The PDK used here is ASAP7 with modified .lib files: the timing, capacitance and power values were changed, while the .lef, .gds and wire RC files are unchanged. All results below are for the modified .lib, and differ from what the original PDK gives.

`config.mk`:
```
export PLATFORM = asap7
export DESIGN_NAME = seq_det_ctrl
export DESIGN_NICKNAME = d
export VERILOG_FILES = /design/src/rtl/seq_det_ctrl.sv
export SDC_FILE = /design/constraint.sdc
export NUM_CORES = 1
export LEC_CHECK = 0
export BC_NLDM_LIB_FILES = /design/modified/asap7sc7p5t_AO_RVT_FF_nldm_211120.lib /design/modified/asap7sc7p5t_INVBUF_RVT_FF_nldm_220122.lib /design/modified/asap7sc7p5t_OA_RVT_FF_nldm_211120.lib /design/modified/asap7sc7p5t_SIMPLE_RVT_FF_nldm_211120.lib /design/modified/asap7sc7p5t_SEQ_RVT_FF_nldm_220123.lib
export BUFFER_PORTS_ARGS = -buffer_cell BUFx2_ASAP7_75t_R
export CAP_MARGIN = 10
export CORE_ASPECT_RATIO = 1.1
export CORE_MARGIN = 2.5
export CORE_UTILIZATION = 57
export CORNER = BC
export DETAILED_ROUTE_END_ITERATION = 12
export HOLD_SLACK_MARGIN = 10.0
export PLACE_DENSITY = 0.92
export SKIP_CTS_REPAIR_TIMING = 1
export SKIP_LAST_GASP = 1
export SLEW_MARGIN = 5
export SYNTH_ARGS = -nofsm -noshare
export SYNTH_HDL_FRONTEND = slang
export SYNTH_SLANG_ARGS = --single-unit
export TNS_END_PERCENT = 50
```
`constraint.sdc`:
```
# times in ps, capacitances in fF
create_clock -name clk -period 290 [get_ports clk]
set_input_delay 14.5 -clock clk [delete_from_list [all_inputs] [get_ports clk]]
set_output_delay 14.5 -clock clk [all_outputs]
set_load 0.5 [all_outputs]
```
`src/rtl/seq_det_ctrl.sv`:
```
// Configurable serial pattern detector (1..8 bits, MSB received first) with arm/disarm control.
// Define SEQ_DET_CTRL_NONOVERLAP_EN to stop the bits of a reported match from being reused.
module seq_det_ctrl (
  input  logic       clk,
  input  logic       reset,
  input  logic       in,
  input  logic       in_valid,
  input  logic       cfg_valid,
  input  logic [7:0] cfg_pattern,
  input  logic [2:0] cfg_len,
  output logic       cfg_ready,
  input  logic       arm,
  input  logic       disarm,
  output logic       out,
  output logic       busy,
  output logic [7:0] match_count
);

  localparam int unsigned DATA_W = 8;
  localparam int unsigned FILL_W = 4;
  localparam int unsigned LEN_W  = 3;

  typedef enum logic {IDLE = 1'b0, ARMED = 1'b1} state_t;

  state_t              state, state_next;
  logic [DATA_W-1:0]   shift_q, pattern_q, shift_new, mask;
  logic [FILL_W-1:0]   fill_q, fill_new, len_full;
  logic [LEN_W-1:0]    len_q;
  logic                sample, hit, match;

  // State register
  always_ff @(posedge clk or posedge reset) begin
    if (reset) state <= IDLE;
    else       state <= state_next;
  end

  // Next-state logic; disarm has priority over arm
  always_comb begin
    state_next = state;
    if (state == IDLE) begin
      if (arm && !disarm) state_next = ARMED;
    end else begin
      if (disarm) state_next = IDLE;
    end
  end

  // State-decoded outputs
  always_comb begin
    cfg_ready = 1'b0;
    busy      = 1'b0;
    if (state == IDLE) cfg_ready = 1'b1;
    else               busy      = 1'b1;
  end

  // Match evaluation includes the bit being sampled on this edge
  always_comb begin
    shift_new = {shift_q[DATA_W-2:0], in};
    fill_new  = (fill_q == FILL_W'(DATA_W)) ? fill_q : fill_q + FILL_W'(1);
    len_full  = FILL_W'(len_q) + FILL_W'(1);
    mask      = 8'hFF >> (LEN_W'(DATA_W - 1) - len_q);
    sample    = (state == ARMED) && in_valid && !disarm;
    hit       = (fill_new >= len_full) && ((shift_new & mask) == (pattern_q & mask));
    match     = sample && hit;
  end

  // Datapath: configuration latch, shift register, fill counter, match pulse and count
  always_ff @(posedge clk or posedge reset) begin
    if (reset) begin
      out         <= 1'b0;
      match_count <= 8'd0;
      shift_q     <= 8'd0;
      fill_q      <= 4'd0;
      pattern_q   <= 8'h0B;
      len_q       <= 3'd3;
    end else begin
      out <= match;
      if (state == IDLE) begin
        if (cfg_valid) begin
          pattern_q <= cfg_pattern;
          len_q     <= cfg_len;
        end
        if (arm && !disarm) begin
          shift_q     <= 8'd0;
          fill_q      <= 4'd0;
          match_count <= 8'd0;
        end
      end else if (sample) begin
        shift_q <= shift_new;
`ifdef SEQ_DET_CTRL_NONOVERLAP_EN
        fill_q  <= match ? 4'd0 : fill_new;
`else
        fill_q  <= fill_new;
`endif
        if (match && (match_count != 8'hFF)) match_count <= match_count + 8'd1;
      end
    end
  end

endmodule

```
`asap7_excerpts/config.mk`:
```
# Excerpt of asap7/config.mk
# The design's config.mk overrides what is set with ?=.
export DONT_USE_CELLS          = *x1p*_ASAP7* *xp*_ASAP7*
export DONT_USE_CELLS          += SDF* ICG*
export PLACE_DENSITY ?= 0.60
export MIN_ROUTING_LAYER       ?= M2
export MIN_CLK_ROUTING_LAYER   ?= M4
export MAX_ROUTING_LAYER       ?= M7
```
`asap7_excerpts/tech.lef`:
```
# Excerpt of asap7/lef/asap7_tech_1x_201209.lef
LAYER M1
  TYPE ROUTING ;
  DIRECTION VERTICAL ;
  PITCH 0.036 ;
  WIDTH 0.018 ;
END M1
LAYER M2
  TYPE ROUTING ;
  DIRECTION HORIZONTAL ;
  WIDTH 0.018 ;
  PITCH 0.045 0.036 ;
END M2
LAYER M3
  TYPE ROUTING ;
  DIRECTION VERTICAL ;
  PITCH 0.036 ;
  WIDTH 0.018 ;
END M3
LAYER M4
  TYPE ROUTING ;
  DIRECTION HORIZONTAL ;
  PITCH 0.048 ;
  WIDTH 0.024 ;
END M4
LAYER M5
  TYPE ROUTING ;
  DIRECTION VERTICAL ;
  PITCH 0.048 ;
  WIDTH 0.024 ;
END M5
LAYER M6
  TYPE ROUTING ;
  DIRECTION HORIZONTAL ;
  PITCH 0.064 ;
  WIDTH 0.032 ;
END M6
LAYER M7
  TYPE ROUTING ;
  DIRECTION VERTICAL ;
  PITCH 0.064 ;
  WIDTH 0.032 ;
  TYPE ROUTING ;
  DIRECTION VERTICAL ;
END M7
# Excerpt of asap7/lef/asap7sc7p5t_28_R_1x_220121a.lef
SITE asap7sc7p5t
  CLASS CORE ;
  SIZE 0.054 BY 0.270 ;
END asap7sc7p5t
```
`asap7_excerpts/setRC.tcl`:
```
# Excerpt of asap7/setRC.tcl
# Resistance in kohm and capacitance in fF, per um of wire. Final timing uses extracted values instead.
set_layer_rc -layer M2 -resistance 4.62311E-02 -capacitance 1.84542E-01
set_layer_rc -layer M3 -resistance 3.63251E-02 -capacitance 1.53955E-01
set_layer_rc -layer M4 -resistance 2.03083E-02 -capacitance 1.89434E-01
set_layer_rc -layer M5 -resistance 1.93005E-02 -capacitance 1.71593E-01
set_layer_rc -layer M6 -resistance 1.18619E-02 -capacitance 1.76146E-01
set_layer_rc -layer M7 -resistance 1.25311E-02 -capacitance 1.47030E-01
set_wire_rc -signal -resistance 3.23151E-02 -capacitance 1.73323E-01
set_wire_rc -clock -resistance 5.13971E-02 -capacitance 1.44549E-01
```
`asap7_excerpts/modified/cells.lib`:
```
/* modified .lib (not the original values) */
/* Excerpt of the modified library that the flow read. It holds, for a selection of cell families,
   the type with the most instances after synthesis (run 1). It also covers part of the worst setup
   path after layout (run 1). Delay tables are given for some arcs of that path, cut to the rows and
   columns near its slews and loads. The other tables are samples, cut to their first index points.
   Units and nominal conditions, the same in each file, are given once. Everything else is left out.
   */
/* /design/modified/asap7sc7p5t_AO_RVT_FF_nldm_211120.lib (modified) */
library (asap7sc7p5t_AO_RVT_FF_nldm_211120) {
  delay_model : table_lookup;
  capacitive_load_unit (1,ff);
  leakage_power_unit : "1pW";
  time_unit : "1ps";
  voltage_unit : "1V";
  input_threshold_pct_fall : 50;
  input_threshold_pct_rise : 50;
  nom_voltage : 0.77;
  output_threshold_pct_fall : 50;
  output_threshold_pct_rise : 50;
  slew_lower_threshold_pct_fall : 10;
  slew_lower_threshold_pct_rise : 10;
  slew_upper_threshold_pct_fall : 90;
  slew_upper_threshold_pct_rise : 90;
  lu_table_template (delay_template_7x7_x1) {
    variable_1 : input_net_transition;
    variable_2 : total_output_net_capacitance;
  }
  cell (AO21x1_ASAP7_75t_R) {
    area : 0.08748;
    leakage_power () {
      value : 31.9859;
    }
    pin (Y) {
      direction : output;
      function : "(A1 * A2) + (B)";
      timing () {
        related_pin : "A1";
        timing_sense : positive_unate;
        timing_type : combinational;
        cell_rise (delay_template_7x7_x1) {
          index_1 ("5, 10, 20");
          index_2 ("0.72, 1.44, 2.88");
          values ( \
            "9.47523, 11.2232, 14.3541", \
            "10.1499, 11.9007, 15.0275", \
            "11.2669, 13.0498, 16.2098" \
          );
        }
      }
    }
    pin (A1) {
      direction : input;
      capacitance : 0.533207;
    }
    pin (A2) {
      direction : input;
      capacitance : 0.545389;
    }
    pin (B) {
      direction : input;
      capacitance : 0.545638;
    }
  }
}
/* /design/modified/asap7sc7p5t_INVBUF_RVT_FF_nldm_220122.lib (modified) */
library (asap7sc7p5t_INVBUF_RVT_FF_nldm_211120) {
  lu_table_template (delay_template_7x7_x1) {
    variable_1 : input_net_transition;
    variable_2 : total_output_net_capacitance;
  }
  cell (BUFx6f_ASAP7_75t_R) {
    area : 0.1458;
    leakage_power () {
      value : 133.074;
    }
    pin (Y) {
      direction : output;
      function : "A";
      timing () {
        related_pin : "A";
        timing_sense : positive_unate;
        timing_type : combinational;
        cell_rise (delay_template_7x7_x1) {
          index_1 ("5, 10");
          index_2 ("2.88, 5.76, 11.52");
          values ( \
            "10.8442, 12.492, 15.3413", \
            "12.3725, 14.0119, 16.8366" \
          );
        }
      }
    }
    pin (A) {
      direction : input;
      capacitance : 1.38649;
    }
  }
  cell (INVx1_ASAP7_75t_R) {
    area : 0.04374;
    leakage_power () {
      value : 13.0465;
    }
    pin (Y) {
      direction : output;
      function : "!A";
    }
    pin (A) {
      direction : input;
      capacitance : 0.560647;
    }
  }
  cell (INVx4_ASAP7_75t_R) {
    area : 0.08748;
    pin (Y) {
      direction : output;
      function : "!A";
      timing () {
        related_pin : "A";
        timing_sense : negative_unate;
        timing_type : combinational;
        cell_rise (delay_template_7x7_x1) {
          index_1 ("40, 80, 160");
          index_2 ("5.76, 11.52, 23.04");
          values ( \
            "16.6955, 23.5938, 34.0146", \
            "22.4886, 31.6437, 45.5635", \
            "30.5562, 42.9341, 61.3504" \
          );
        }
      }
    }
    pin (A) {
      direction : input;
      capacitance : 2.12651;
    }
  }
}
/* /design/modified/asap7sc7p5t_OA_RVT_FF_nldm_211120.lib (modified) */
library (asap7sc7p5t_OA_RVT_FF_nldm_211120) {
  lu_table_template (delay_template_7x7_x1) {
    variable_1 : input_net_transition;
    variable_2 : total_output_net_capacitance;
  }
  power_lut_template (power_template_7x7_x1) {
    variable_1 : input_transition_time;
    variable_2 : total_output_net_capacitance;
  }
  cell (OA211x2_ASAP7_75t_R) {
    area : 0.11664;
    pin (Y) {
      direction : output;
      function : "(A1 * B * C) + (A2 * B * C)";
      timing () {
        related_pin : "A2";
        timing_sense : positive_unate;
        timing_type : combinational;
        cell_rise (delay_template_7x7_x1) {
          index_1 ("5, 10, 20");
          index_2 ("1.44, 2.88");
          values ( \
            "21.1804, 24.4341", \
            "22.5264, 25.7305", \
            "25.6987, 28.8811" \
          );
        }
      }
    }
    pin (A1) {
      direction : input;
      capacitance : 0.454579;
    }
    pin (A2) {
      direction : input;
      capacitance : 0.479152;
    }
    pin (B) {
      direction : input;
      capacitance : 0.367094;
    }
    pin (C) {
      direction : input;
      capacitance : 0.375699;
    }
  }
  cell (OA21x2_ASAP7_75t_R) {
    area : 0.10206;
    leakage_power () {
      value : 61.5644;
    }
    pin (Y) {
      direction : output;
      function : "(A1 * B) + (A2 * B)";
      internal_power () {
        related_pin : "B";
        when : "(!A1 * A2)";
        rise_power (power_template_7x7_x1) {
          index_1 ("5, 10");
          index_2 ("1.44, 2.88, 5.76");
          values ( \
            "0.207834, 0.217452, 0.22817", \
            "0.202186, 0.211166, 0.222454" \
          );
        }
      }
    }
    pin (A1) {
      direction : input;
      capacitance : 0.51942;
    }
    pin (A2) {
      direction : input;
      capacitance : 0.544732;
    }
    pin (B) {
      direction : input;
      capacitance : 0.53451;
    }
  }
}
/* /design/modified/asap7sc7p5t_SIMPLE_RVT_FF_nldm_211120.lib (modified) */
library (asap7sc7p5t_SIMPLE_RVT_FF_nldm_250407) {
  lu_table_template (delay_template_7x7) {
    variable_1 : input_net_transition;
    variable_2 : total_output_net_capacitance;
  }
  power_lut_template (power_template_7x7) {
    variable_1 : input_transition_time;
    variable_2 : total_output_net_capacitance;
  }
  cell (AND2x4_ASAP7_75t_R) {
    area : 0.1458;
    pin (Y) {
      direction : output;
      function : "(A * B)";
      timing () {
        related_pin : "B";
        timing_sense : positive_unate;
        timing_type : combinational;
        cell_rise (delay_template_7x7) {
          index_1 ("20, 40");
          index_2 ("2.88, 5.76, 11.52");
          values ( \
            "19.3504, 22.0327, 26.6489", \
            "22.9361, 25.6558, 30.3534" \
          );
        }
      }
    }
    pin (A) {
      direction : input;
      capacitance : 1.3201;
    }
    pin (B) {
      direction : input;
      capacitance : 1.27214;
    }
  }
  cell (AND3x1_ASAP7_75t_R) {
    area : 0.08748;
    cell_leakage_power : 36.7549;
    leakage_power () {
      value : 36.7549;
    }
    pin (Y) {
      direction : output;
      function : "(A * B * C)";
    }
    pin (A) {
      direction : input;
      capacitance : 0.764387;
    }
    pin (B) {
      direction : input;
      capacitance : 0.716563;
    }
    pin (C) {
      direction : input;
      capacitance : 0.755138;
    }
  }
  cell (AND4x1_ASAP7_75t_R) {
    area : 0.10206;
    pin (Y) {
      direction : output;
      function : "(A * B * C * D)";
      timing () {
        related_pin : "B";
        timing_sense : positive_unate;
        timing_type : combinational;
        cell_rise (delay_template_7x7) {
          index_1 ("20, 40");
          index_2 ("1.44, 2.88, 5.76");
          values ( \
            "27.9233, 33.0938, 42.0718", \
            "31.3314, 36.613, 45.7689" \
          );
        }
      }
    }
    pin (A) {
      direction : input;
      capacitance : 0.76938;
    }
    pin (B) {
      direction : input;
      capacitance : 0.718215;
    }
    pin (C) {
      direction : input;
      capacitance : 0.71617;
    }
    pin (D) {
      direction : input;
      capacitance : 0.737166;
    }
  }
  cell (NAND2x1_ASAP7_75t_R) {
    area : 0.08748;
    cell_leakage_power : 51.8462;
    leakage_power () {
      value : 51.8462;
    }
    pin (Y) {
      direction : output;
      function : "(!A) + (!B)";
      timing () {
        related_pin : "A";
        timing_sense : negative_unate;
        timing_type : combinational;
        cell_rise (delay_template_7x7) {
          index_1 ("5, 10, 20");
          index_2 ("0.72, 1.44, 2.88");
          values ( \
            "6.5917, 8.29362, 11.6019", \
            "7.98488, 9.69697, 13.0278", \
            "10.4502, 12.4873, 15.9494" \
          );
        }
      }
      internal_power () {
        related_pin : "B";
        rise_power (power_template_7x7) {
          index_1 ("5, 10");
          index_2 ("0.72, 1.44, 2.88");
          values ( \
            "0.165755, 0.181224, 0.195377", \
            "0.151178, 0.164599, 0.180209" \
          );
        }
      }
    }
    pin (A) {
      direction : input;
      capacitance : 1.25162;
    }
    pin (B) {
      direction : input;
      capacitance : 1.25344;
    }
  }
  cell (NOR2x1_ASAP7_75t_R) {
    area : 0.08748;
    cell_leakage_power : 25.2301;
    leakage_power () {
      value : 25.2301;
    }
    pin (Y) {
      direction : output;
      function : "(!A * !B)";
      timing () {
        related_pin : "A";
        timing_sense : negative_unate;
        timing_type : combinational;
        cell_rise (delay_template_7x7) {
          index_1 ("5, 10, 20");
          index_2 ("0.72, 1.44");
          values ( \
            "8.23732, 10.5307", \
            "9.71692, 12.0835", \
            "11.6231, 14.4448" \
          );
        }
      }
    }
    pin (A) {
      direction : input;
      capacitance : 0.849763;
    }
    pin (B) {
      direction : input;
      capacitance : 0.861268;
    }
  }
  cell (OR3x1_ASAP7_75t_R) {
    area : 0.08748;
    cell_leakage_power : 34.9472;
    leakage_power () {
      value : 34.9472;
    }
    pin (Y) {
      direction : output;
      function : "(A) + (B) + (C)";
      timing () {
        related_pin : "A";
        timing_sense : positive_unate;
        timing_type : combinational;
        cell_rise (delay_template_7x7) {
          index_1 ("5, 10, 20");
          index_2 ("0.72, 1.44, 2.88");
          values ( \
            "7.28944, 8.80825, 11.655", \
            "8.31631, 9.83704, 12.6893", \
            "9.71893, 11.2616, 14.1529" \
          );
        }
      }
    }
    pin (A) {
      direction : input;
      capacitance : 0.705991;
    }
    pin (B) {
      direction : input;
      capacitance : 0.662242;
    }
    pin (C) {
      direction : input;
      capacitance : 0.697969;
    }
  }
  cell (TIEHIx1_ASAP7_75t_R) {
    area : 0.04374;
    cell_leakage_power : 0.389181;
    leakage_power () {
      value : 0.389181;
    }
    pin (H) {
      direction : output;
      function : "1";
    }
  }
  cell (XNOR2x2_ASAP7_75t_R) {
    area : 0.16038;
    cell_leakage_power : 123.492;
    leakage_power () {
      value : 123.492;
    }
    pin (Y) {
      direction : output;
      function : "(A * B) + (!A * !B)";
      timing () {
        related_pin : "A";
        timing_sense : non_unate;
        timing_type : combinational;
        cell_rise (delay_template_7x7) {
          index_1 ("5, 10");
          index_2 ("1.44, 2.88, 5.76");
          values ( \
            "26.1265, 28.9834, 34.1126", \
            "27.5823, 30.446, 35.5701" \
          );
        }
      }
    }
    pin (A) {
      direction : input;
      capacitance : 1.01731;
    }
    pin (B) {
      direction : input;
      capacitance : 0.95348;
    }
  }
}
/* /design/modified/asap7sc7p5t_SEQ_RVT_FF_nldm_220123.lib (modified) */
library (asap7sc7p5t_SEQ_RVT_FF_nldm_220123) {
  lu_table_template (delay_template_7x7) {
    variable_1 : input_net_transition;
    variable_2 : total_output_net_capacitance;
  }
  power_lut_template (passive_power_template_7x1) {
    variable_1 : input_transition_time;
  }
  cell (DFFASRHQNx1_ASAP7_75t_R) {
    area : 0.37908;
    leakage_power () {
      value : 152.537;
    }
    pin (QN) {
      direction : output;
      function : "IQN";
      timing () {
        related_pin : "CLK";
        timing_sense : non_unate;
        timing_type : rising_edge;
        cell_fall (delay_template_7x7) {
          index_1 ("20, 40");
          index_2 ("5.76, 11.52");
          values ( \
            "57.0862, 71.6868", \
            "60.9829, 75.5924" \
          );
        }
      }
    }
    pin (CLK) {
      direction : input;
      capacitance : 0.548436;
      internal_power () {
        when : "(!D * !RESETN * !SETN * !QN)";
        rise_power (passive_power_template_7x1) {
          index_1 ("5, 10, 20");
          values ( \
            "0.297705, 0.293397, 0.289225" \
          );
        }
      }
    }
    pin (D) {
      direction : input;
      capacitance : 0.679538;
    }
    pin (RESETN) {
      direction : input;
      capacitance : 0.875171;
    }
    pin (SETN) {
      direction : input;
      capacitance : 1.26926;
    }
    ff (IQN,IQNN) {
      clear : "!SETN";
      clocked_on : "CLK";
      next_state : "!D";
      preset : "!RESETN";
    }
  }
}
```
The following results are with the modified .lib, not the original.
Use of the excerpt's cells after synthesis (run 1)
instances and area
  cell type         count  total area (um^2)
  DFFASRHQNx1       32     12.131
  INVx1             21     0.919
  NAND2x1           16     1.400
  OA21x2            14     1.429
  AND3x1            13     1.137
  AO21x1            10     0.875
  XNOR2x2           8      1.283
  OR3x1             7      0.612
  BUFx6f            4      0.583
  OA211x2           4      0.467
  NOR2x1            4      0.350
  AND4x1            2      0.204
  AND2x4            1      0.146
  INVx4             1      0.087
  TIEHIx1           1      0.044
  other types (16)  36     4.330
  total             174    25.996

Worst setup path after layout (run 1), arc by arc
With extracted wires. A load is pins plus wire; the timer also models wire resistance, so a delay can differ from the table's value at that load.

start of the path
  path kind = register -> register
  clock arrival at the launching flip-flop = 35.6 ps

arc by arc
  cell type    arc      transitions  wire delay to the input (ps)  slew at the input (ps)  fanout  load (fF)  cell delay (ps)
  DFFASRHQNx1  CLK->QN  rise->fall   0.0                           21.0                    7       7.52       61.5
  INVx4        A->Y     fall->rise   0.4                           47.7                    9       7.22       19.4
  AND3x1       A->Y     rise->rise   0.8                           25.3                    6       4.45       34.3
  AND4x1       B->Y     rise->rise   0.2                           33.9                    3       2.29       33.3
  AND4x2       B->Y     rise->rise   0.2                           21.8                    6       5.58       38.9
  AND2x4       B->Y     rise->rise   0.8                           27.1                    5       3.31       20.9
  OA211x2      A2->Y    rise->rise   0.4                           10.3                    1       0.79       21.2

end of the path
  arrival time = 268.0 ps
  data required time = 313.7 ps
  path slack = 45.7 ps

The following results are with the modified .lib, not the original.
==> impl_metrics.csv, run 1 <==
group,metric,value,unit
clock_tree,cts_tree,"done",
global_routing,grt_util_all_layers,4.38,%
floorplanning,start_util,60.4,%
critical_path,arrival,268,ps
power_and_ir_drop,sequentialPowerShare,45.6,%
place,port_buffers,28,
drt,drt_iter0_markers,41,
sta,fmax,4.09,GHz
floorplanning,row_count,25,
place,dp_cells,276,
sta,finalHoldViolations,0,
power_and_ir_drop,clockPowerShare,28.0,%
sta,finalSetupTns,0,ps
layout,area_growth,25.6,%
sta,whs,13.2,ps
critical_path,critPathCaptureType,"flip-flop",
clock_tree,root_buffer,"BUFx2",
drt,dr_wl_m4,59,um
synthesis,synth_cells,174,
floorplanning,coreArea,43.0,um^2
synthesis,ys.warnings.count,1,
clock_tree,cts_sinks,32,
layout,stdcell_count,312,
power_and_ir_drop,sw_frac_of_total,38.1,%
global_routing,grt_pass1_wl,794,um
drt,drtAntennaViolNets,0,
critical_path,cp_max_fo,9,
synthesis,synth.distinct_cells,31,
drt,m2_length,169,um
floorplanning,die-height,12.1,um
layout,nFillCells,207,
synthesis,syn_avg_cell_area,0.149,um^2
clock_tree,clk_pin_slew,22,ps
clock_tree,cts_buffer_depth,2,
synthesis,synth_seq_area_share,46.7,%
floorplanning,die_w,11.4,um
layout,regArea,12.1,um^2
layout,drive_gt1_share,40.8,%
layout,final_area,32.7,um^2
place,post-dp-hpwl,397,um
sta,skew,3.28,ps
clock_tree,ctsHtreeMaxLevel,2,
drt,drcViolationCount,0,
sta,setup_viol,0,
power_and_ir_drop,leakage,9.42,nW
clock_tree,insertion_delay,37,ps
floorplanning,io_pins,29,
place,postPlaceCellArea,30.1,um^2
clock_tree,cts_buffers,5,
sta,fin_crit_sh,84.2,%
min_path,hold_class,"in2async",
synthesis,synthFlopType,"DFFASRHQNx1",
place,place_congestion,0.516,
critical_path,timing_worst_setup_path_type,"reg2reg",
power_and_ir_drop,power_frac_comb,26.4,%
sta,worstMarginPinSlew,128,ps
status,status,"completed",
layout,nets,280,
drt,dr.pass1.iters,4,
power_and_ir_drop,power.internal,0.000174,W
critical_path,worstPathRequired,314,ps
drt,wl,523,um
synthesis,synthArstFlopShare,100,%
power_and_ir_drop,p_sw,0.000107,W
synthesis,ys_ff_latch,32,
floorplanning,die_area,138,um^2
run,cap_violations,0,
sta,relSlewSlack,60.0,%
drt,wl_per_cell,1.68,um
sta,rsz0062_at_grt,"no",
global_routing,grt-ovfl-total,0,
drt,vias,1925,
layout,diodes,0,
synthesis,syn_area,26.0,um^2
global_routing,grt_max_degree,23,
sta,report.final.slew_viol_count,0,
sta,fin_crit,244,ps
critical_path,startpoint_type,"flip-flop",
layout,multiInputGateArea,11.9,um^2
global_routing,grt_pass1_vias,1686,
power_and_ir_drop,design_power_total,0.000281,W
power_and_ir_drop,power_density,8620,nW/um^2
power_and_ir_drop,vdd_drop_max,2270,uV
drt,via_per_inst,6.17,
drt,routed-wl-m3,263,um
routing by layer:
layer,up-vias,track usage (%),part of all wire [%]
M7,-,0,0
M6,0,0,0
M5,0,1.71,5.5
M4,29,2.18,11
M3,124,9.21,50
M2,1031,8.20,32
M1,741,-,-
flip-flops by register name (all words and copies together) (netlist names):
| register | cells |
|---|---|
| match_count | 8 |
| pattern_q | 8 |
| shift_q | 7 |
| fill_q | 4 |
| len_q | 3 |
| out | 1 |
| state | 1 |
worst max-delay path: stages, from the launching register on:
cell         delay [ps]
DFFASRHQNx1          62
INVx4                19
AND3x1               34
AND4x1               33
AND4x2               39
AND2x4               21
OA211x2              21
kinds of logic (layout without fill, tap and decap cells):
kind of cell	Yosys count	count (layout)	synth area share (%)
AOI/OAI and AO/OA	46	46	20.5
xor gates and xnor gates	9	9	5.55
buffers and inverters	30	87	7.23
DFF	32	32	46.7
other	1	32	0.168
and+or+nand+nor	56	56	19.9
power by group through the flow:
stage	Sequential (W)	Combinational, W	Clock, W
5_1_grt	0.000129	0.0000778	0.0000842
6_report	0.000128	0.0000743	0.0000787
3_5_place_dp	0.000132	0.0000653	0
3_3_place_gp	0.000131	0.0000647	0
4_1_cts	0.000128	0.0000655	0.0000793
2_1_floorplan	0.000127	0.0000624	0
cells in the final DEF (no fill, tap or decap), drive strengths merged:
cell type / n
AND2: 5
AND3: 13
AND4: 4
AND5: 1
AO21: 10
AO22: 1
AO221: 4
AO32: 1
AOI21: 2
BUF: 63
DFFASRHQN: 32
INV: 24
NAND2: 16
NOR2: 4
NOR3: 1
OA21: 14
OA211: 4
OA22: 2
OA222: 1
OAI22: 7
OR2: 3
OR3: 8
OR4: 1
TIEHI: 32
XNOR2: 8
XOR2: 1
final timing paths:
kind | slack, ps | start | depth (start not counted) | to
max | 46 | state | 6 | match_count[7]
min reg2reg | 38 | shift_q[6] | 1 | shift_q[6]
max reg2reg | 46 | state | 6 | match_count[7]
max in group asynchronous | 207 | reset | 4 | match_count[2]
min | 13 | reset | 3 | len_q[2]
min in group clk | 13 | in_valid | 3 | shift_q[0]
Yosys cell counts (2+ instances only):
master | n | area (um^2)
XNOR2x2 | 8 | 1.28
AND3x1 | 13 | 1.14
NOR2x1 | 4 | 0.350
OR2x2 | 3 | 0.262
AND4x1 | 2 | 0.204
OR3x1 | 7 | 0.612
AND4x2 | 2 | 0.233
OA21x2 | 14 | 1.43
BUFx2 | 4 | 0.292
OAI22x1 | 7 | 1.02
INVx1 | 21 | 0.919
OA211x2 | 4 | 0.467
NAND2x1 | 16 | 1.40
AO221x1 | 4 | 0.583
BUFx6f | 4 | 0.583
AND2x2 | 4 | 0.350
AO21x1 | 10 | 0.875
OA22x2 | 2 | 0.292
DFFASRHQNx1 | 32 | 12.1
AOI21x1 | 2 | 0.233
through the flow:
stage          setup slack (ps)  utilization (%)
6_report                   45.7             75.9
5_1_grt                    40.9             75.9
4_1_cts                    47.7             71.0
3_5_place_dp               52.6             69.9
3_3_place_gp               57.5             69.9
2_1_floorplan              52.8                -
final cells by class:
class                   instances  area share [%]
clock buffers                   5            1.12
clock inverters                 2           0.357
inverters                      22            3.08
multi-input cells             111            36.6
flip-flops and latches         32            37.1
well taps                      50            4.46
tie cells                      32            4.29
repair buffers                 58            13.0
Note: power is estimated with default switching activity, not from simulation.
==> run 2: changes to the inputs <==
--- a/config.mk
+++ b/config.mk
@@ -10,11 +10,11 @@
 export CAP_MARGIN = 10
 export CORE_ASPECT_RATIO = 1.1
 export CORE_MARGIN = 2.5
-export CORE_UTILIZATION = 57
+export CORE_UTILIZATION = 52
 export CORNER = BC
 export DETAILED_ROUTE_END_ITERATION = 12
 export HOLD_SLACK_MARGIN = 10.0
-export PLACE_DENSITY = 0.92
+export PLACE_DENSITY = 0.89
 export SKIP_CTS_REPAIR_TIMING = 1
 export SKIP_LAST_GASP = 1
 export SLEW_MARGIN = 5
==> constraint.sdc (replaced) <==
# times in ps, capacitances in fF
create_clock -name clk -period 217 [get_ports clk]
set_input_delay 10.85 -clock clk [delete_from_list [all_inputs] [get_ports clk]]
set_output_delay 10.85 -clock clk [all_outputs]
set_load 0.5 [all_outputs]
The following results are with the modified .lib, not the original.
==> impl_metrics.csv, run 2 (synthesized netlist as in run 1, its figures left out) <==
group,metric,value,unit
global_routing,grt_max_degree,22,
critical_path,crit_slowest_cell,"DFFASRHQNx1",
global_routing,grt_pass1_vias,1738,
layout,mostFrequentLayoutCells,"BUFx2, DFFASRHQNx1, TIEHIx1, BUFx3, INVx1",
drt,m2_length,187,um
sta,finalSetupTns,-3.76,ps
layout,final_core_util,76.3,%
drt,wl_per_cell,1.55,um
critical_path,worst-path-buf-inv,0,
floorplanning,coreArea,47.0,um^2
power_and_ir_drop,leakage,10.9,nW
drt,vias,2046,
floorplanning,die_area,146,um^2
place,post-dp-hpwl,411,um
clock_tree,cts_buffer_depth,2,
critical_path,timing_worst_setup_path_type,"reg2reg",
sta,relSlewSlack,61.3,%
layout,mostFrequentLayoutCell,"BUFx2",
critical_path,cp_common_cell,"AND4x2",
global_routing,grt-ovfl-total,0,
critical_path,worstPathRequired,242,ps
drt,dr.pass1.iters,3,
sta,fmax,4.55,GHz
min_path,hold_class,"in2async",
drt,routed-wl-m3,282,um
sta,setup_slack,-2.63,ps
place,port_buffers,28,
clock_tree,cts_sinks,32,
clock_tree,insertion_delay,37,ps
place,place_congestion,0.545,
sta,finalHoldViolations,0,
sta,fin_crit,220,ps
layout,nets,316,
clock_tree,cts_buffers,5,
run,cap_violations,0,
critical_path,cp_cell_sequence,"AND3x1 -> OA222x2 -> AND4x1 -> AND4x2 -> AND4x2 -> AO221x1",
drt,drt_iter0_markers,44,
critical_path,path_delay_family,"simple AND/OR/NAND/NOR gates",
floorplanning,die-height,12.4,um
status,violations,"setup timing",
critical_path,critPathCaptureType,"flip-flop",
status,status,"complete, but fails checks",
sta,report.final.slew_viol_count,0,
drt,drcViolationCount,0,
floorplanning,start_util,55.3,%
critical_path,cp_max_fo,7,
critical_path,slowest_delay,54,ps
layout,diodes,0,
layout,area_growth,38.0,%
clock_tree,cts_tree,"done",
power_and_ir_drop,power_density,11600,nW/um^2
drt,dr_wl_m4,57,um
sta,rsz0062_at_grt,"yes",
floorplanning,row_count,26,
sta,setup_viol,2,
sta,fin_crit_sh,101,%
sta,worstMarginPinSlew,124,ps
clock_tree,clk_pin_slew,22,ps
global_routing,grt_util_all_layers,4.16,%
floorplanning,die_w,11.7,um
power_and_ir_drop,vdd_drop_max,2760,uV
layout,drive_gt1_share,48.5,%
clock_tree,ctsHtreeMaxLevel,2,
sta,skew,3.26,ps
critical_path,arrival,244,ps
layout,top_regs,"match_count: 8 flops, pattern_q: 8 flops, shift_q: 7 flops",
floorplanning,io_pins,29,
drt,drtAntennaViolNets,0,
global_routing,grt_pass1_wl,780,um
drt,wl,543,um
drt,via_per_inst,5.83,
clock_tree,root_buffer,"BUFx2",
critical_path,startpoint_type,"flip-flop",
==> run 2: cell types whose count changed in the layout (fill, tap and decap cells not counted) <==
cell    previous run  this run
AND3x1            13        12
AND3x4             0         1
BUFx2             62        76
BUFx3              1        23
INVx2              2         1
INVx3              0         2
==> run 2: metal layers <==
layer  vias up  global-route usage (%)  part of all wire [%]
M2        1109                    8.42                    34
M6           0                       0                     0
M3         109                    8.35                    52
M7           -                       0                     0
M4          14                    2.23                    10
M1         814                       -                     -
M5           0                    1.24                   2.9
==> run 2: through the flow <==
step           cell area (um^2)  power [W]  setup slack [ps]  hold slack (ps)  instances
6_report                   35.9   0.000417             -2.63             12.1        351
5_1_grt                    35.9   0.000431             -6.84             11.7        351
4_1_cts                    32.6   0.000393             -5.09            -15.8        307
3_5_place_dp               32.1   0.000283             -1.13             26.3        299
3_3_place_gp               32.1   0.000281              1.60             26.0        299
2_1_floorplan              27.5   0.000254             -12.4             12.1        205
==> run 2: path summary, 6_finish.rpt <==
path	start	end	slack, ps	cells past startpoint
worst max-delay path	len_q[1]	match_count[2]	-3	6
worst min-delay path	reset	len_q[2]	12	3
worst max register to register	len_q[1]	match_count[2]	-3	6
worst min register to register	shift_q[6]	shift_q[6]	38	1
max in group asynchronous	reset	shift_q[4]	144	4
min in group clk	disarm	shift_q[6]	13	4
==> run 2: layout make-up <==
class                      instances  area [um^2]
tie                               32         1.40
sequential                        32         12.1
clock buffer                       5        0.365
tap                               52         1.52
clock inverter                     3        0.204
inverter                          22         1.01
timing repair buffer              94         7.19
fill                             221         11.1
multi-input combinational        111         12.1
==> run 2: worst min-delay path, cell delays in order <==
cell and delay [ps]:
BUFx2 10, BUFx2 11, INVx1 43
==> run 2: power by group <==
part / internal (W) / switching [W] / leakage (nW) / total (W)
combinational: 0.0000762 / 0.0000609 / 7.95 / 0.000137
sequential: 0.000150 / 0.0000150 / 2.78 / 0.000165
clock: 0.0000327 / 0.0000820 / 0.163 / 0.000115
==> run 3: changes to the inputs <==
--- a/config.mk
+++ b/config.mk
@@ -5,6 +5,7 @@
 export SDC_FILE = /design/constraint.sdc
 export NUM_CORES = 1
 export LEC_CHECK = 0
+export ABC_AREA = 1
 export BC_NLDM_LIB_FILES = /design/modified/asap7sc7p5t_AO_RVT_FF_nldm_211120.lib /design/modified/asap7sc7p5t_INVBUF_RVT_FF_nldm_220122.lib /design/modified/asap7sc7p5t_OA_RVT_FF_nldm_211120.lib /design/modified/asap7sc7p5t_SIMPLE_RVT_FF_nldm_211120.lib /design/modified/asap7sc7p5t_SEQ_RVT_FF_nldm_220123.lib
 export BUFFER_PORTS_ARGS = -buffer_cell BUFx2_ASAP7_75t_R
 export CAP_MARGIN = 10
@@ -14,7 +15,7 @@
 export CORNER = BC
 export DETAILED_ROUTE_END_ITERATION = 12
 export HOLD_SLACK_MARGIN = 10.0
-export PLACE_DENSITY = 0.89
+export PLACE_DENSITY = 0.88
 export SKIP_CTS_REPAIR_TIMING = 1
 export SKIP_LAST_GASP = 1
 export SLEW_MARGIN = 5
The following results are with the modified .lib, not the original.
==> impl_metrics.csv, run 3 <==
group,metric,value,unit
critical_path,cp_cell_sequence,"OR3x2 -> NAND2x1 -> AOI21x1 -> INVx2 -> AOI21x1 -> INVx2 -> AO31x2 -> INVx5 -> AOI21x1",
critical_path,crit_slowest_cell,"DFFASRHQNx1",
critical_path,startpoint_type,"flip-flop",
clock_tree,root_buffer,"BUFx2",
global_routing,grt_max_degree,17,
synthesis,yosys-top-cells-area,"DFFASRHQNx1, NAND2x1, AOI21x1, INVx1, AND3x1",
layout,top_regs,"match_count: 8 flops, pattern_q: 8 flops, shift_q: 7 flops",
floorplanning,die_w,12.2,um
sta,report.final.slew_viol_count,0,
drt,via_per_inst,5.89,
sta,finalSetupTns,0,ps
floorplanning,die_area,157,um^2
floorplanning,io_pins,29,
synthesis,synth_cells,222,
clock_tree,insertion_delay,39,ps
sta,relSlewSlack,57.7,%
global_routing,grt_util_all_layers,4.40,%
sta,worstMarginPinSlew,135,ps
sta,rsz0062_at_grt,"no",
layout,diodes,0,
drt,vias,2254,
min_path,hold_class,"in2reg",
power_and_ir_drop,leakage,10.5,nW
sta,fin_crit,190,ps
synthesis,ys_ff_latch,32,
clock_tree,cts_buffer_depth,2,
layout,mostFrequentLayoutCell,"BUFx2",
global_routing,grt_pass1_vias,1937,
critical_path,cp_common_cell,"AOI21x1",
critical_path,arrival,214,ps
layout,area_growth,28.5,%
clock_tree,cts_buffers,5,
sta,finalHoldViolations,0,
synthesis,ys_top_cells_by_count,"INVx1, NAND2x1, DFFASRHQNx1",
clock_tree,cts_tree,"done",
sta,skew,4.78,ps
synthesis,yosysMostFrequentCell,"INVx1",
drt,dr.pass1.iters,4,
sta,fmax,5.27,GHz
global_routing,grt-ovfl-total,0,
layout,mostFrequentLayoutCells,"BUFx2, INVx1, NAND2x1, DFFASRHQNx1, TIEHIx1",
floorplanning,row_count,28,
sta,fin_crit_sh,87.5,%
layout,drive_gt1_share,33.0,%
floorplanning,start_util,54.9,%
synthesis,synth_seq_area_share,41.3,%
run,cap_violations,0,
drt,drtAntennaViolNets,0,
critical_path,cp_max_fo,7,
power_and_ir_drop,power_density,14300,nW/um^2
critical_path,critPathCaptureType,"flip-flop",
place,post-dp-hpwl,451,um
drt,wl,606,um
status,status,"completed",
synthesis,ys.warnings.count,1,
synthesis,synthFlopType,"DFFASRHQNx1",
synthesis,synthArstFlopShare,100,%
synthesis,synth.top_cell.area_share,41.3,%
clock_tree,cts_sinks,32,
place,dp_cells,334,
layout,stdcell_count,383,
global_routing,grt_pass1_wl,900,um
drt,drt_iter0_markers,33,
layout,nets,344,
power_and_ir_drop,vdd_drop_max,4340,uV
place,port_buffers,28,
synthesis,syn_avg_cell_area,0.132,um^2
sta,setup_viol,0,
drt,wl_per_cell,1.58,um
floorplanning,coreArea,53.5,um^2
synthesis,yosysTopAreaCell,"DFFASRHQNx1",
synthesis,synth.distinct_cells,28,
critical_path,timing_worst_setup_path_type,"reg2reg",
place,place_congestion,0.505,
synthesis,syn_area,29.4,um^2
layout,nFillCells,257,
drt,drcViolationCount,0,
critical_path,slowest_delay,60,ps
clock_tree,ctsHtreeMaxLevel,2,
floorplanning,die-height,12.9,um
clock_tree,clk_pin_slew,26,ps
critical_path,worstPathRequired,242,ps
## run 3: logic make-up after synthesis
| group | after synthesis | share of synthesized area, % |
|---|---|---|
| AOI/OAI and AO/OA | 59 | 23.8 |
| and+or+nand+nor | 71 | 22.1 |
| other | 1 | 0.149 |
| DFF | 32 | 41.3 |
| xor gates and xnor gates | 6 | 3.28 |
| buffers and inverters | 53 | 9.38 |
## run 3: worst paths after layout
path                                 from             end  slack (ps)  cells past startpoint
setup reg to reg                fill_q[1]  match_count[1]          27                      9
hold reg to reg            match_count[2]  match_count[2]          37                      1
setup / recovery                fill_q[1]  match_count[1]          27                      9
min in group asynchronous           reset       fill_q[1]          14                      3
max in group asynchronous           reset             out         137                      4
hold / removal                     disarm           state          12                      5
## run 3: through the flow
step / cell area [um^2] / hold WS (ps) / utilization [%] / worst slack [ps] / total power [W]
2_1_floorplan: 30.7 / 12.1 / - / 47.6 / 0.000376
3_3_place_gp: 34.2 / 24.9 / 63.9 / 38.4 / 0.000403
3_5_place_dp: 34.2 / 25.3 / 63.9 / 34.2 / 0.000407
4_1_cts: 34.7 / -17.0 / 65.0 / 28.2 / 0.000521
5_1_grt: 37.7 / 12.6 / 70.6 / 19.8 / 0.000560
6_report: 37.7 / 11.7 / 70.6 / 27.1 / 0.000539
## run 3: power by group
| group | switching (W) | internal (W) | total [W] |
|---|---|---|---|
| logic | 0.000124 | 0.0000830 | 0.000207 |
| registers | 0.0000379 | 0.000176 | 0.000214 |
| clock network | 0.0000852 | 0.0000329 | 0.000118 |
## run 3: layout make-up
class / instances / area [um^2] / share of cell area (%)
Timing Repair Buffer: 74 / 5.47 / 14.5
Clock buffer: 5 / 0.365 / 0.966
Tap cell: 56 / 1.63 / 4.33
Inverter: 45 / 2.10 / 5.56
Clock inverter: 3 / 0.204 / 0.541
Multi-Input combinational cell: 136 / 14.4 / 38.3
Tie cell: 32 / 1.40 / 3.71
Sequential cell: 32 / 12.1 / 32.1
## run 3: layer usage
layer	vias to the layer above	track usage (%)	wire, um
M7	-	0	0
M6	0	0	0
M5	0	2.18	32
M4	21	1.90	65
M3	134	8.32	303
M2	1203	9.13	205
M1	896	-	-
## run 3: critical path: cells and delay by family, from the launching register on
family | cells | cell delay, ps
AOI/OAI and AO/OA | 4 | 50
DFF | 1 | 60
buffers and inverters | 3 | 26
and+or+nand+nor | 2 | 37
